`src/rtl/alu_pkg.sv`:
```
// rtl/alu_pkg.sv - ALU op encodings and shared helpers
// Contents:
//   ALU_OP_W    width of the op field
//   alu_op_e    RV32I integer ops followed by the M-extension ops
//   is_muldiv   true for the M-extension encodings
package alu_pkg;

    localparam int ALU_OP_W = 5;

    typedef enum logic [ALU_OP_W-1:0] {
        ADD    = 5'd0,
        SUB    = 5'd1,
        SLT    = 5'd2,
        SLTU   = 5'd3,
        XOR    = 5'd4,
        OR     = 5'd5,
        AND    = 5'd6,
        SLL    = 5'd7,
        SRL    = 5'd8,
        SRA    = 5'd9,
        MUL    = 5'd10,
        MULH   = 5'd11,
        MULHSU = 5'd12,
        MULHU  = 5'd13,
        DIV    = 5'd14,
        DIVU   = 5'd15,
        REM    = 5'd16,
        REMU   = 5'd17
    } alu_op_e;

    function automatic logic is_muldiv(input alu_op_e op);
        return op inside {MUL, MULH, MULHSU, MULHU, DIV, DIVU, REM, REMU};
    endfunction

endpackage

```
`src/rtl/alu_muldiv_iter.sv`:
```
// rtl/alu_muldiv_iter.sv - iterative shift-add multiplier / restoring divider
// Present only when ALU_MULDIV_EN is defined.
// Ports:
//   clk, rst      clock, asynchronous active-high reset
//   start         capture op/a/b and begin XLEN iterations
//   op, a, b      M-extension op and operands (sampled on start)
//   done          high in the last iteration cycle; result valid then
//   result        sign-corrected XLEN-bit result (valid with done)
`ifdef ALU_MULDIV_EN
module alu_muldiv_iter
    import alu_pkg::*;
#(
    parameter int XLEN = 32
) (
    input  logic            clk,
    input  logic            rst,
    input  logic            start,
    input  alu_op_e         op,
    input  logic [XLEN-1:0] a,
    input  logic [XLEN-1:0] b,
    output logic            done,
    output logic [XLEN-1:0] result
);

    localparam int CW = $clog2(XLEN);

    logic [CW-1:0]     count;
    logic              busy;
    logic [2*XLEN-1:0] acc;
    logic [2*XLEN-1:0] acc_next;
    logic [XLEN-1:0]   mag_b;
    logic              div_q;
    logic              hi_q;
    logic              rem_q;
    logic              neg_q;
    logic              neg_rem_q;

    // Operand conditioning at start
    logic              signed_a;
    logic              signed_b;
    logic              neg_a;
    logic              neg_b;
    logic [XLEN-1:0]   mag_a_in;
    logic [XLEN-1:0]   mag_b_in;

    always_comb begin
        signed_a = op inside {MULH, MULHSU, DIV, REM};
        signed_b = op inside {MULH, DIV, REM};
        neg_a    = signed_a & a[XLEN-1];
        neg_b    = signed_b & b[XLEN-1];
        // The most-negative value negates to itself, which is the correct
        // unsigned magnitude.
        mag_a_in = neg_a ? (~a + 1'b1) : a;
        mag_b_in = neg_b ? (~b + 1'b1) : b;
    end

    // One iteration step on the shared 2*XLEN register.
    // mul: {partial product high, multiplier low}, shift right with add.
    // div: {partial remainder high, dividend/quotient low}, shift left with
    //      trial subtract; the remainder stays below mag_b so it fits XLEN.
    logic [XLEN:0] sum;
    logic [XLEN:0] rem_sh;
    logic [XLEN:0] diff;

    always_comb begin
        sum      = {1'b0, acc[2*XLEN-1:XLEN]} + {1'b0, mag_b};
        rem_sh   = acc[2*XLEN-1:XLEN-1];
        diff     = rem_sh - {1'b0, mag_b};
        acc_next = acc;
        if (div_q) begin
            if (!diff[XLEN]) begin
                acc_next = {diff[XLEN-1:0], acc[XLEN-2:0], 1'b1};
            end else begin
                acc_next = {rem_sh[XLEN-1:0], acc[XLEN-2:0], 1'b0};
            end
        end else begin
            if (acc[0]) begin
                acc_next = {sum, acc[XLEN-1:1]};
            end else begin
                acc_next = {1'b0, acc[2*XLEN-1:1]};
            end
        end
    end

    // Sign fix-up applied to the final step's value
    logic [2*XLEN-1:0] prod;
    logic [XLEN-1:0]   quo;
    logic [XLEN-1:0]   rmd;

    always_comb begin
        prod = neg_q ? (~acc_next + 1'b1) : acc_next;
        quo  = neg_q ? (~acc_next[XLEN-1:0] + 1'b1) : acc_next[XLEN-1:0];
        rmd  = neg_rem_q ? (~acc_next[2*XLEN-1:XLEN] + 1'b1)
                         : acc_next[2*XLEN-1:XLEN];
        if (div_q) begin
            result = rem_q ? rmd : quo;
        end else begin
            result = hi_q ? prod[2*XLEN-1:XLEN] : prod[XLEN-1:0];
        end
    end

    assign done = busy && (count == CW'(XLEN - 1));

    always_ff @(posedge clk or posedge rst) begin
        if (rst) begin
            count     <= '0;
            busy      <= 1'b0;
            acc       <= '0;
            mag_b     <= '0;
            div_q     <= 1'b0;
            hi_q      <= 1'b0;
            rem_q     <= 1'b0;
            neg_q     <= 1'b0;
            neg_rem_q <= 1'b0;
        end else if (start) begin
            count     <= '0;
            busy      <= 1'b1;
            acc       <= {{XLEN{1'b0}}, mag_a_in};
            mag_b     <= mag_b_in;
            div_q     <= op inside {DIV, DIVU, REM, REMU};
            hi_q      <= op inside {MULH, MULHSU, MULHU};
            rem_q     <= op inside {REM, REMU};
            neg_q     <= neg_a ^ neg_b;
            neg_rem_q <= neg_a;
        end else if (busy) begin
            acc   <= acc_next;
            count <= count + 1'b1;
            if (done) begin
                busy <= 1'b0;
            end
        end
    end

endmodule
`endif

```
`src/rtl/alu_iter.sv`:
```
// rtl/alu_iter.sv - multi-cycle RV32IM ALU with valid/ready handshakes
// Optional feature macro: ALU_MULDIV_EN (iterative mul/div; M ops give 0 otherwise)
// Ports:
//   clk, reset           clock, asynchronous active-high reset
//   in_valid, in_ready   operand handshake; transfer on in_valid & in_ready
//   op, a, b             operation and operands, captured at accept
//   out_valid, out_ready result handshake; result held until out_ready
//   result               registered XLEN-bit result
module alu_iter
    import alu_pkg::*;
#(
    parameter int XLEN = 32
) (
    input  logic            clk,
    input  logic            reset,
    input  logic            in_valid,
    output logic            in_ready,
    input  alu_op_e         op,
    input  logic [XLEN-1:0] a,
    input  logic [XLEN-1:0] b,
    output logic            out_valid,
    input  logic            out_ready,
    output logic [XLEN-1:0] result
);

    localparam int SHW = $clog2(XLEN);

    typedef enum logic [1:0] {
        S_IDLE,
        S_CALC,
        S_DONE
    } state_e;

    state_e          state;
    logic            accept;
    logic [XLEN-1:0] fast_res;
    logic [XLEN-1:0] diff;
    logic [SHW-1:0]  shamt;
    logic            slt;
    logic            md_iter;
    logic            md_done;
    logic [XLEN-1:0] md_result;

    // A finished result frees the block in the same cycle it is consumed.
    assign in_ready = (state == S_IDLE) || ((state == S_DONE) && out_ready);
    assign accept   = in_valid && in_ready;

    assign diff  = a - b;
    assign shamt = b[SHW-1:0];
    // Differing signs decide directly; otherwise the difference cannot
    // overflow and its sign bit is the answer.
    assign slt   = (a[XLEN-1] != b[XLEN-1]) ? a[XLEN-1] : diff[XLEN-1];

`ifdef ALU_MULDIV_EN
    logic div_zero;
    logic div_ovf;

    assign div_zero = (op inside {DIV, DIVU, REM, REMU}) && (b == '0);
    assign div_ovf  = (op inside {DIV, REM}) &&
                      (a == {1'b1, {(XLEN-1){1'b0}}}) && (b == '1);
    assign md_iter  = is_muldiv(op) && !div_zero && !div_ovf;

    alu_muldiv_iter #(
        .XLEN(XLEN)
    ) u_muldiv (
        .clk    (clk),
        .rst    (reset),
        .start  (accept && md_iter),
        .op     (op),
        .a      (a),
        .b      (b),
        .done   (md_done),
        .result (md_result)
    );
`else
    assign md_iter   = 1'b0;
    assign md_done   = 1'b0;
    assign md_result = '0;
`endif

    // Single-cycle datapath, also covering the mul/div special cases
    always_comb begin
        fast_res = '0;
        case (op)
            ADD:  fast_res = a + b;
            SUB:  fast_res = diff;
            SLT:  fast_res = {{(XLEN-1){1'b0}}, slt};
            SLTU: fast_res = {{(XLEN-1){1'b0}}, (a < b)};
            XOR:  fast_res = a ^ b;
            OR:   fast_res = a | b;
            AND:  fast_res = a & b;
            SLL:  fast_res = a << shamt;
            SRL:  fast_res = a >> shamt;
            SRA:  fast_res = $unsigned($signed(a) >>> shamt);
`ifdef ALU_MULDIV_EN
            DIV, DIVU: fast_res = div_zero ? '1 : a;
            REM, REMU: fast_res = div_zero ? a : '0;
`endif
            default: fast_res = '0;
        endcase
    end

    always_ff @(posedge clk or posedge reset) begin
        if (reset) begin
            state     <= S_IDLE;
            out_valid <= 1'b0;
            result    <= '0;
        end else begin
            case (state)
                S_IDLE, S_DONE: begin
                    if (accept) begin
                        if (md_iter) begin
                            state     <= S_CALC;
                            out_valid <= 1'b0;
                        end else begin
                            state     <= S_DONE;
                            out_valid <= 1'b1;
                            result    <= fast_res;
                        end
                    end else if ((state == S_DONE) && out_ready) begin
                        state     <= S_IDLE;
                        out_valid <= 1'b0;
                    end
                end
                S_CALC: begin
                    if (md_done) begin
                        state     <= S_DONE;
                        out_valid <= 1'b1;
                        result    <= md_result;
                    end
                end
                default: begin
                    state     <= S_IDLE;
                    out_valid <= 1'b0;
                end
            endcase
        end
    end

endmodule
```
`config.mk`:
```
export PLATFORM = asap7
export DESIGN_NAME = alu_iter
export DESIGN_NICKNAME = d
export VERILOG_FILES = /design/src/rtl/alu_pkg.sv /design/src/rtl/alu_muldiv_iter.sv /design/src/rtl/alu_iter.sv
export SDC_FILE = /design/constraint.sdc
export NUM_CORES = 1
export LEC_CHECK = 0
export ABC_AREA = 1
export BUFFER_PORTS_ARGS = -buffer_cell BUFx2_ASAP7_75t_R
export CAP_MARGIN = 20
export CORE_ASPECT_RATIO = 1.5
export CORE_MARGIN = 1.5
export CORE_UTILIZATION = 63
export CORNER = WC
export CTS_CLUSTER_DIAMETER = 40
export DETAILED_ROUTE_END_ITERATION = 16
export PLACE_DENSITY = 0.84
export SYNTH_ARGS = -nofsm -noshare
export SYNTH_HDL_FRONTEND = slang
export SYNTH_HIERARCHICAL = 1
export SYNTH_MINIMUM_KEEP_SIZE = 0
export SYNTH_SLANG_ARGS = --single-unit
```
`constraint.sdc`:
```
# times in ps, capacitances in fF
create_clock -name clk -period 753 [get_ports clk]
set_input_delay 75.3 -clock clk [delete_from_list [all_inputs] [get_ports clk]]
set_output_delay 75.3 -clock clk [all_outputs]
set_load 0.5 [all_outputs]
```
==> impl_results.md, run 1 <==
- Dpl ws: roughly 72 ps
- TritonCTS clock tree: done
- DP Cell Count: ~2200
- Synth top cells by count: 308 x NAND2x1, 284 x AOI21x1, 231 x OAI21x1
- Die W: around 18 µm
- Worst Path Arrival: between 600 and 700 ps
- Critical path data required time: 796 ps
- Post-Route WL: between 6 and 7 mm
- Row cnt: 80
- Post-synth top flop: DFFASRHQNx1
- Fin. max-slew vios: 0
- Vias/cell: roughly 8.1
- Clock Tree Buf Depth: 2
- Post-synthesis cell type count: 47
- DR vias: about 18000
- Status: complete, no violations
- Syn Inst Count: just under 2000
- Syn Std Cell Area: 201.5 µm²
- Mean post-synth cell area: 0.1026 µm²
- Worst r2r path cells: 12
- FF+latch count, synth: 33
- Power density cells: roughly 1600 mW/mm²
- DRC: 0
- Final Skew: roughly 3.4 ps
- Port Buffers: between 100 and 150
- Die Area: about 440 µm²
- First-pass GRT wire length: between 8 and 9 mm
- Hold Crit Class: input pin to async pin
- Worst setup EP type: flop
- GRT Total Usage: between 10% and 20%
- Layout area overhead: 3.632%
- Final Hold Vio Count: 0
- # diodes: 0
- Die H: about 25 µm
- Setup repair bufs after CTS: 0
- Top-count cell post-synth: NAND2x1
- Post-DR wirelength/cell: approximately 2.7 µm
- Worst-skew pair later-pin latency: around 71 ps
- Yosys top cell by area: AOI21x1
- Initial Util: a little under two thirds
- Setup Viol. Count Final: 0
- Initial DRC count: 225
- GPL Wtd Cong: 0.8161
- Clock sink count: 33
- Worst-Margin Slew: between 200 and 300 ps
- Final Cycle Share: between 80% and 90%
- Worst R2R Start: out_valid
- RSZ-0062 raised after global routing: no
- Yosys warnings: 32
- DP HPWL: approximately 5.2 mm
- Total gr overflow: 0
- IO Count: around 110
- WS Path Type: input pin to flop
- Clk Tree Root Cell: BUFx8
- Critical Path Fanout Max: 7
- Hold_buf cts: 0
- Reg clk slew, reported paths: approximately 27 ps
- Max-cap violation count: 0
- Layout Nets: about 2100
- Post-CTS sizing: 0
- Leakage power: between 2000 and 2500 nW
- Async SR Flop Fraction: 100.0%
- R2r endpoint: result[30]
- DRT M2 WL: approximately 1.5 mm
- Final Instance Count excl. Fillers: around 2200
- M3 wire length: between 3 and 4 mm
- Final worst slack: ~140 ps
- Pin count of the biggest net entering global routing: 68
- Core ar.: about 310 µm²
- Max IR drop VDD: between 0.7 and 0.8 mV
- Fin Setup TNS: 0 ps
- Pre-antenna DRT Iters: 4
- Post-route ant nets: 0
- Register area share after synthesis: between 6 and 7%
- Slew headroom: between 20% and 30%
- Setup slack, reg-to-reg: approximately 250 ps
- Share of layout cells above drive strength 1: approximately 23%
- FMAX: between 1500 and 2000 MHz
- CTS HTree Levels: 2
- Placed cell areas: between 200 and 250 µm²
- CTS buffer count: 5
- Post-synth top area share: roughly 16%
- CP Launch Type: input pin
- Crit path time final: a little over 600 ps
- Post-route cell area: 208.9 µm²
- Vias in the first global route: between 15000 and 20000
- M4 routed WL: around 740 µm
- Top post-synthesis cells by area: AOI21x1 16%, NAND2x1 13%, OAI21x1 13%
-- metal layers --
metal,vias up,GRT usage (%),part of all wire [%]
M5,26,9.905,9.9
M6,16,0.09959,0.37
M1,6544,-,-
M3,1538,36.14,52
M4,305,3.141,12
M2,9359,29.18,24
M7,-,1.434,1.0
-- layout by cell type, fill, tap and decap left out, types with 20 or more instances in the layout --
cell           n
NAND2x1      308
OR3x1         28
AO21x1       108
BUFx2        118
NAND3x1       30
XOR2x2        32
OR2x2         20
TIEHIx1       33
AND2x2       117
DFFASRHQNx1   33
NOR2x1       189
INVx1        212
NAND2x2       22
AND3x1        46
AOI21x1      284
OA21x2        52
OAI21x1      231
-- worst max-delay path by stage --
stage / from / endpoint / slack [ps] / cells past startpoint
3_5_place_dp: a[8] / result[31] / 72 / 15
5_1_grt: a[11] / result[31] / 118 / 15
4_1_cts: a[11] / result[31] / 149 / 15
3_3_place_gp: a[11] / result[0] / 82 / 17
2_1_floorplan: a[16] / result[0] / 138 / 17
6_report: a[11] / result[31] / 144 / 15
-- per-stage QoR --
step / power (mW) / hold slack, ps / util (%)
global route: 0.3457 / 31.83 / 66.32
finish: 0.3354 / 25.41 / 66.32
detailed placement: 0.2877 / 84.95 / 65.89
global placement: 0.2846 / 84.45 / 65.89
floorplan: 0.2503 / 80.37 / -
CTS: 0.3321 / 29.17 / 66.32
-- state kept, by name (all words and copies together), names as in the netlist --
name / flops
out_valid: 1
result: 32
-- cell families after synthesis --
group / count (synthesis) / share of synthesized area [%]
simple gates: 808 / 38.13
compound gates: 718 / 40.41
buf+inv: 343 / 10.42
xor+xnor: 50 / 3.986
flops: 33 / 6.207
fa+ha+maj: 11 / 0.8247
other cells: 1 / 0.02170
-- area by class of cell --
cell class	count	area, µm²
tie cells	33	1.443
inverters	236	10.94
well taps	160	4.666
flip-flops and latches	33	12.51
clock buffers	8	1.356
multi-input cells	1587	168.0
fillers	1757	106.1
repair buffers	130	9.958
-- power breakdown --
part / switching (mW) / internal [mW]
clock: 0.0174 / 0.0273
combinational: 0.156 / 0.0875
sequential: 0.00323 / 0.0415
total: 0.177 / 0.156
-- critical path, stage by stage --
cell and delay [ps]:
BUFx2 43, XNOR2x2 77, NAND2x1 39, INVx1 30, AOI21x1 36, OAI21x1 38, NOR2x1 41, OAI21x1 32
AOI221x1 38, FAx1 76, AOI21x1 27, AND4x1 34, NAND2x1 22, AOI21x1 18, AOI21x1 21
No activity file was read; power rests on OpenSTA's default activity.
==> run 2: changes to the inputs <==
==> constraint.sdc (replaced) <==
# times in ps, capacitances in fF
create_clock -name clk -period 584 [get_ports clk]
set_input_delay 58.4 -clock clk [delete_from_list [all_inputs] [get_ports clk]]
set_output_delay 58.4 -clock clk [all_outputs]
set_load 0.5 [all_outputs]
==> impl_results.md, run 2 (same netlist as run 1, synthesis figures left out) <==
- Status: complete, no violations
- DR vias: 18700 (+5.1%)
- Post-layout util: 70.41% (+4.1 points)
- First-pass GRT wire length: 9.165 mm (+3.9%)
- # diodes: 0 (unchanged)
- Vias in the first global route: 17150 (+5.5%)
- Hold_buf cts: 0 (unchanged)
- Die W: 17.60 µm (unchanged)
- Critical Path Fanout Max: 4 (-3)
- Post-route ant nets: 0 (unchanged)
- Max reg flops: 32 (unchanged)
- Power density cells: 2047 mW/mm² (+27%)
- Initial Util: 64.00% (unchanged)
- Clk Tree Root Cell: BUFx8
- Clock sink count: 33 (unchanged)
- DP HPWL: 5.482 mm (+4.7%)
- GRT Total Usage: 16.91% (+0.53 points)
- Setup Viol. Count Final: 0 (unchanged)
- Reg clk slew, reported paths: 24 ps (-3 ps)
- CP Launch Type: input pin
- Commonest non-fill, non-tap cell in the layout: NAND2x1
- Pre-antenna DRT Iters: 4 (unchanged)
- Max-cap violation count: 0 (unchanged)
- CTS buffer count: 5 (unchanged)
- WS Path Type: input pin to flop
- Die Area: 438.4 µm² (unchanged)
- TritonCTS clock tree: done
- RSZ-0062 raised after global routing: no
- Worst setup EP type: flop
- Pin count of the biggest net entering global routing: 66 (-2.9%)
- Crit path time final: approximately 540 ps
- Post-DR wirelength/cell: 2.647 µm (-3.7%)
- Final Cycle Share: approximately nine tenths
- Max IR drop VDD: 1.122 mV (+57%)
- Initial DRC count: 326 (+45%)
- Leakage power: 2311 nW (+10%)
- CTS HTree Levels: 2 (unchanged)
- Hold Crit Class: input pin to flop
- Worst-skew pair later-pin latency: 71 ps (about the same)
- Slew headroom: 17.00% (-3.0 points)
- Post-Route WL: 6.232 mm (+3.7%)
- Die H: 24.91 µm (unchanged)
- Core ar.: 314.9 µm² (unchanged)
- Hold slack: 17.49 ps (-7.926 ps)
- Port Buffers: 106 (unchanged)
- Commonest non-fill, non-tap cells in the layout: 308 x NAND2x1, 284 x AOI21x1, 270 x BUFx2
- Row cnt: 80 (unchanged)
- Post-CTS sizing: 0 (unchanged)
- Worst-Margin Slew: 265.6 ps (+9.675 ps)
- Vias/cell: 7.945 (-2.3%)
- IO Count: 107 (unchanged)
- Layout Nets: 2269 (+7.9%)
- Largest reg by FF count: result
- DRC: 0 (unchanged)
- Layout area overhead: 10.02%
- Clock Tree Buf Depth: 2 (unchanged)
- Critical path data required time: 648 ps (-147 ps)
- Worst Path Arrival: 601 ps (-51 ps)
- Top Registers: result: 32 flops, out_valid: 1 flops
- Final Hold Vio Count: 0 (unchanged)
- Final Skew: 3.246 ps (-0.1706 ps)
- Share of layout cells above drive strength 1: 28.62% (+5.9 points)
- Post-route cell area: 221.7 µm² (+6.2%)
- Fin. max-slew vios: 0 (unchanged)
- Setup repair bufs after CTS: 0 (unchanged)
- GPL Wtd Cong: 0.7860 (-3.7%)
- Total gr overflow: 0 (unchanged)
- FMAX: between 1500 and 2000 MHz
- Placed cell areas: 220.4 µm² (+6.2%)
==> run 2: changes by cell type in the layout (fill, tap and decap cells not counted) <==
cell    previous run  this run
BUFx6f             2        11
BUFx3              5        13
BUFx2            118       270
INVx2             16        17
BUFx5              6         4
INVx1            212       211
==> run 2: cell type report <==
type / instances / area, µm²
multi-input cells: 1587 / 168.0
fillers: 1671 / 93.20
repair buffers: 297 / 22.82
flip-flops and latches: 33 / 12.51
inverters: 236 / 10.95
well taps: 160 / 4.666
tie cells: 33 / 1.443
clock buffers: 8 / 1.356
==> run 2: final timing paths <==
check,cells after the start,slack [ps],start,end
hold / removal,2,17,in_valid,out_valid
setup reg to reg,12,108,out_valid,result[27]
max in group asynchronous,3,428,reset,result[6]
setup / recovery,17,47,a[12],result[0]
hold reg to reg,1,88,result[1],result[1]
min in group asynchronous,2,25,reset,result[28]
==> run 2: per-stage QoR <==
stage | total power [mW] | setup TNS (ps) | instances | worst slack (ps)
floorplan | 0.3225 | -9.026 | 1996 | -7.706
global placement | 0.3866 | -12.76 | 2346 | -9.455
detailed placement | 0.3913 | -30.11 | 2346 | -17.29
CTS | 0.4486 | 0 | 2354 | 57.17
global route | 0.4673 | 0 | 2354 | 32.13
finish | 0.4540 | 0 | 2354 | 47.01
==> run 2: metal layers <==
| layer | vias to the layer above | global-route usage, % | routed length, µm |
|---|---|---|---|
| M4 | 369 | 3.717 | 870 |
| M1 | 6878 | - | - |
| M3 | 1696 | 36.92 | 3194 |
| M2 | 9728 | 30.84 | 1501 |
| M7 | - | 0.7168 | 30 |
| M6 | 10 | 0.02845 | 23 |
| M5 | 22 | 10.11 | 611 |
==> run 2: worst max-delay path: stages <==
cell and delay (ps):
BUFx2 35, XNOR2x2 53, NAND2x1 25, NOR2x1 27, NAND2x1 22, AOI21x1 30
NOR2x1 39, OAI21x1 38, AOI221x1 40, FAx1 49, NOR2x1 28, AOI21x1 21
AND3x1 42, AND3x1 39, NAND2x1 17, NOR2x1 19, AOI21x1 15
==> run 2: report_power, final <==
part / internal (mW) / switching [mW]
combinational: 0.128 / 0.208
sequential: 0.0535 / 0.00422
clock: 0.0353 / 0.0228
==> run 3: changes to the inputs <==
==> constraint.sdc (replaced) <==
# times in ps, capacitances in fF
create_clock -name clk -period 560 [get_ports clk]
set_input_delay 56 -clock clk [delete_from_list [all_inputs] [get_ports clk]]
set_output_delay 56 -clock clk [all_outputs]
set_load 0.5 [all_outputs]
==> impl_results.md, run 3 (same netlist as run 1, synthesis figures left out) <==
- Status: complete, no violations
- Die W: 17.60 µm (unchanged)
- Multi-input logic area: 168.0 µm² (unchanged)
- Vias/cell: 7.798 (-1.8%)
- Row cnt: 80 (unchanged)
- CP Launch Type: input pin
- Pre-antenna DRT Iters: 4 (unchanged)
- DP Cell Count: 2458 (+4.8%)
- Logic pwr share: 75.3% (+0.8 points)
- Vias in the first global route: 17820 (+3.9%)
- Sw Share: 51.21% (-0.60 points)
- Critical path data required time: 603 ps (-45 ps)
- CTS HTree Levels: 2 (unchanged)
- Layout area overhead: 14.35%
- First-pass GRT wire length: 9.510 mm (+3.8%)
- Setup repair bufs after CTS: 0 (unchanged)
- Worst-skew pair later-pin latency: 70 ps (about the same)
- Power after layout: 0.4885 mW (+7.6%)
- DR vias: 19230 (+2.8%)
- NetSw: 0.2502 mW (+6.4%)
- TritonCTS clock tree: done
- Setup Viol. Count Final: 0 (unchanged)
- # fillers: 1578 (-5.6%)
- RSZ-0062 raised after global routing: no
- Final Cycle Share: 93.50%
- Layout Nets: 2381 (+4.9%)
- Clock power share: 12.4% (-0.4 points)
- FMAX: 1910 MHz
- Worst setup EP type: flop
- DP HPWL: 5.655 mm (+3.1%)
- Largest reg by FF count: result
- DRC: 0 (unchanged)
- Clock Tree Buf Depth: 2 (unchanged)
- Reg clk slew, reported paths: 25 ps (about the same)
- Worst Path Arrival: 567 ps (-34 ps)
- Commonest non-fill, non-tap cell in the layout: BUFx2
- Die Area: 438.4 µm² (unchanged)
- Pin count of the biggest net entering global routing: 63 (-4.5%)
- WS Path Type: input pin to flop
- Fin. max-slew vios: 0 (unchanged)
- Max reg flops: 32 (unchanged)
- Clk Tree Root Cell: BUFx8
- Commonest non-fill, non-tap cells in the layout: 364 x BUFx2, 308 x NAND2x1, 284 x AOI21x1
- Initial Util: 64.00% (unchanged)
- Hold Crit Class: input pin to async pin
- Leakage power: 2457 nW (+6.3%)
- Placed cell areas: 229.1 µm² (+4.0%)
- GPL Wtd Cong: 0.7970 (+1.4%)
- GRT Total Usage: 17.56% (+0.65 points)
- Internal cell power: 0.2359 mW (+9.0%)
- Final Skew: 2.821 ps (-0.4251 ps)
- Slew headroom: 23.91% (+6.9 points)
- Hold slack: 14.03 ps (-3.458 ps)
- # diodes: 0 (unchanged)
- Reg area: 12.51 µm² (unchanged)
- Post-DR wirelength/cell: 2.609 µm (-1.4%)
- Worst-Margin Slew: 243.5 ps (-22.12 ps)
- Post-route cell area: 230.5 µm² (+3.9%)
- Critical Path Fanout Max: 4 (unchanged)
- Hold_buf cts: 0 (unchanged)
- Max IR drop VDD: 1.049 mV (-6.5%)
- Max-cap violation count: 0 (unchanged)
- Total gr overflow: 0 (unchanged)
- IO Count: 107 (unchanged)
- Share of layout cells above drive strength 1: 32.09% (+3.5 points)
- Clock sink count: 33 (unchanged)
- Post-route ant nets: 0 (unchanged)
- Core ar.: 314.9 µm² (unchanged)
- Sequential power share: 12.3% (-0.4 points)
- Top Registers: result: 32 flops, out_valid: 1 flops
- Final Hold Vio Count: 0 (unchanged)
- Post-layout util: 73.18% (+2.8 points)
- Post-Route WL: 6.434 mm (+3.2%)
- Final Instance Count excl. Fillers: 2466 (+4.8%)
- Power density cells: 2120 mW/mm² (+3.5%)
- Post-CTS sizing: 0 (unchanged)
- Die H: 24.91 µm (unchanged)
- Initial DRC count: 372 (+14%)
- Port Buffers: 106 (unchanged)
- Crit path time final: 523.6 ps
- CTS buffer count: 5 (unchanged)
run 3: final cells by class:
| class | instances | share of cell area, % |
|---|---|---|
| multi-input combinational | 1587 | 72.90 |
| timing repair buffer | 409 | 13.68 |
| sequential | 33 | 5.428 |
| inverter | 236 | 4.751 |
| tap | 160 | 2.025 |
| tie | 33 | 0.6263 |
| clock buffer | 8 | 0.5884 |
run 3: metrics by stage:
stage | TNS [ps] | setup slack (ps)
after floorplan | -52.23 | -29.31
after global placement | -59.18 | -31.78
after detailed placement | -101.2 | -41.07
after CTS | 0 | 38.99
after global routing | 0 | 9.417
final | 0 | 36.41
run 3: power groups by stage:
stage	registers, mW	clock network, mW	logic [mW]
final	0.0603	0.0605	0.368
after global routing	0.0609	0.0619	0.379
after CTS	0.0604	0.0600	0.362
after detailed placement	0.0613	0	0.361
after global placement	0.0611	0	0.355
after floorplan	0.0605	0	0.276
run 3: final timing paths:
path,slack [ps],end,from,cells after the start
max,36,result[0],a[12],17
min,14,result[30],reset,2
max reg2reg,76,result[30],out_valid,12
min reg2reg,86,result[1],result[1],1
max in group asynchronous,409,result[5],reset,3
min in group clk,16,out_valid,in_valid,2
run 3: routing by layer:
| metal | routed length [µm] | track usage, % |
|---|---|---|
| M6 | 25 | 0.04268 |
| M2 | 1518 | 32.07 |
| M7 | 60 | 1.357 |
| M5 | 622 | 10.51 |
| M4 | 918 | 3.699 |
| M3 | 3288 | 38.07 |
run 3: critical path, stage by stage:
cell and delay, ps:
BUFx2 34, XNOR2x2 64, NAND2x1 32, NOR2x1 31
NAND2x1 28, AOI21x1 24, NOR2x1 38, OAI21x1 27
AOI221x1 36, FAx1 37, NOR2x1 24, AOI21x1 16
AND3x1 30, AND3x1 24, NAND2x1 22, NOR2x1 21
AOI21x1 20
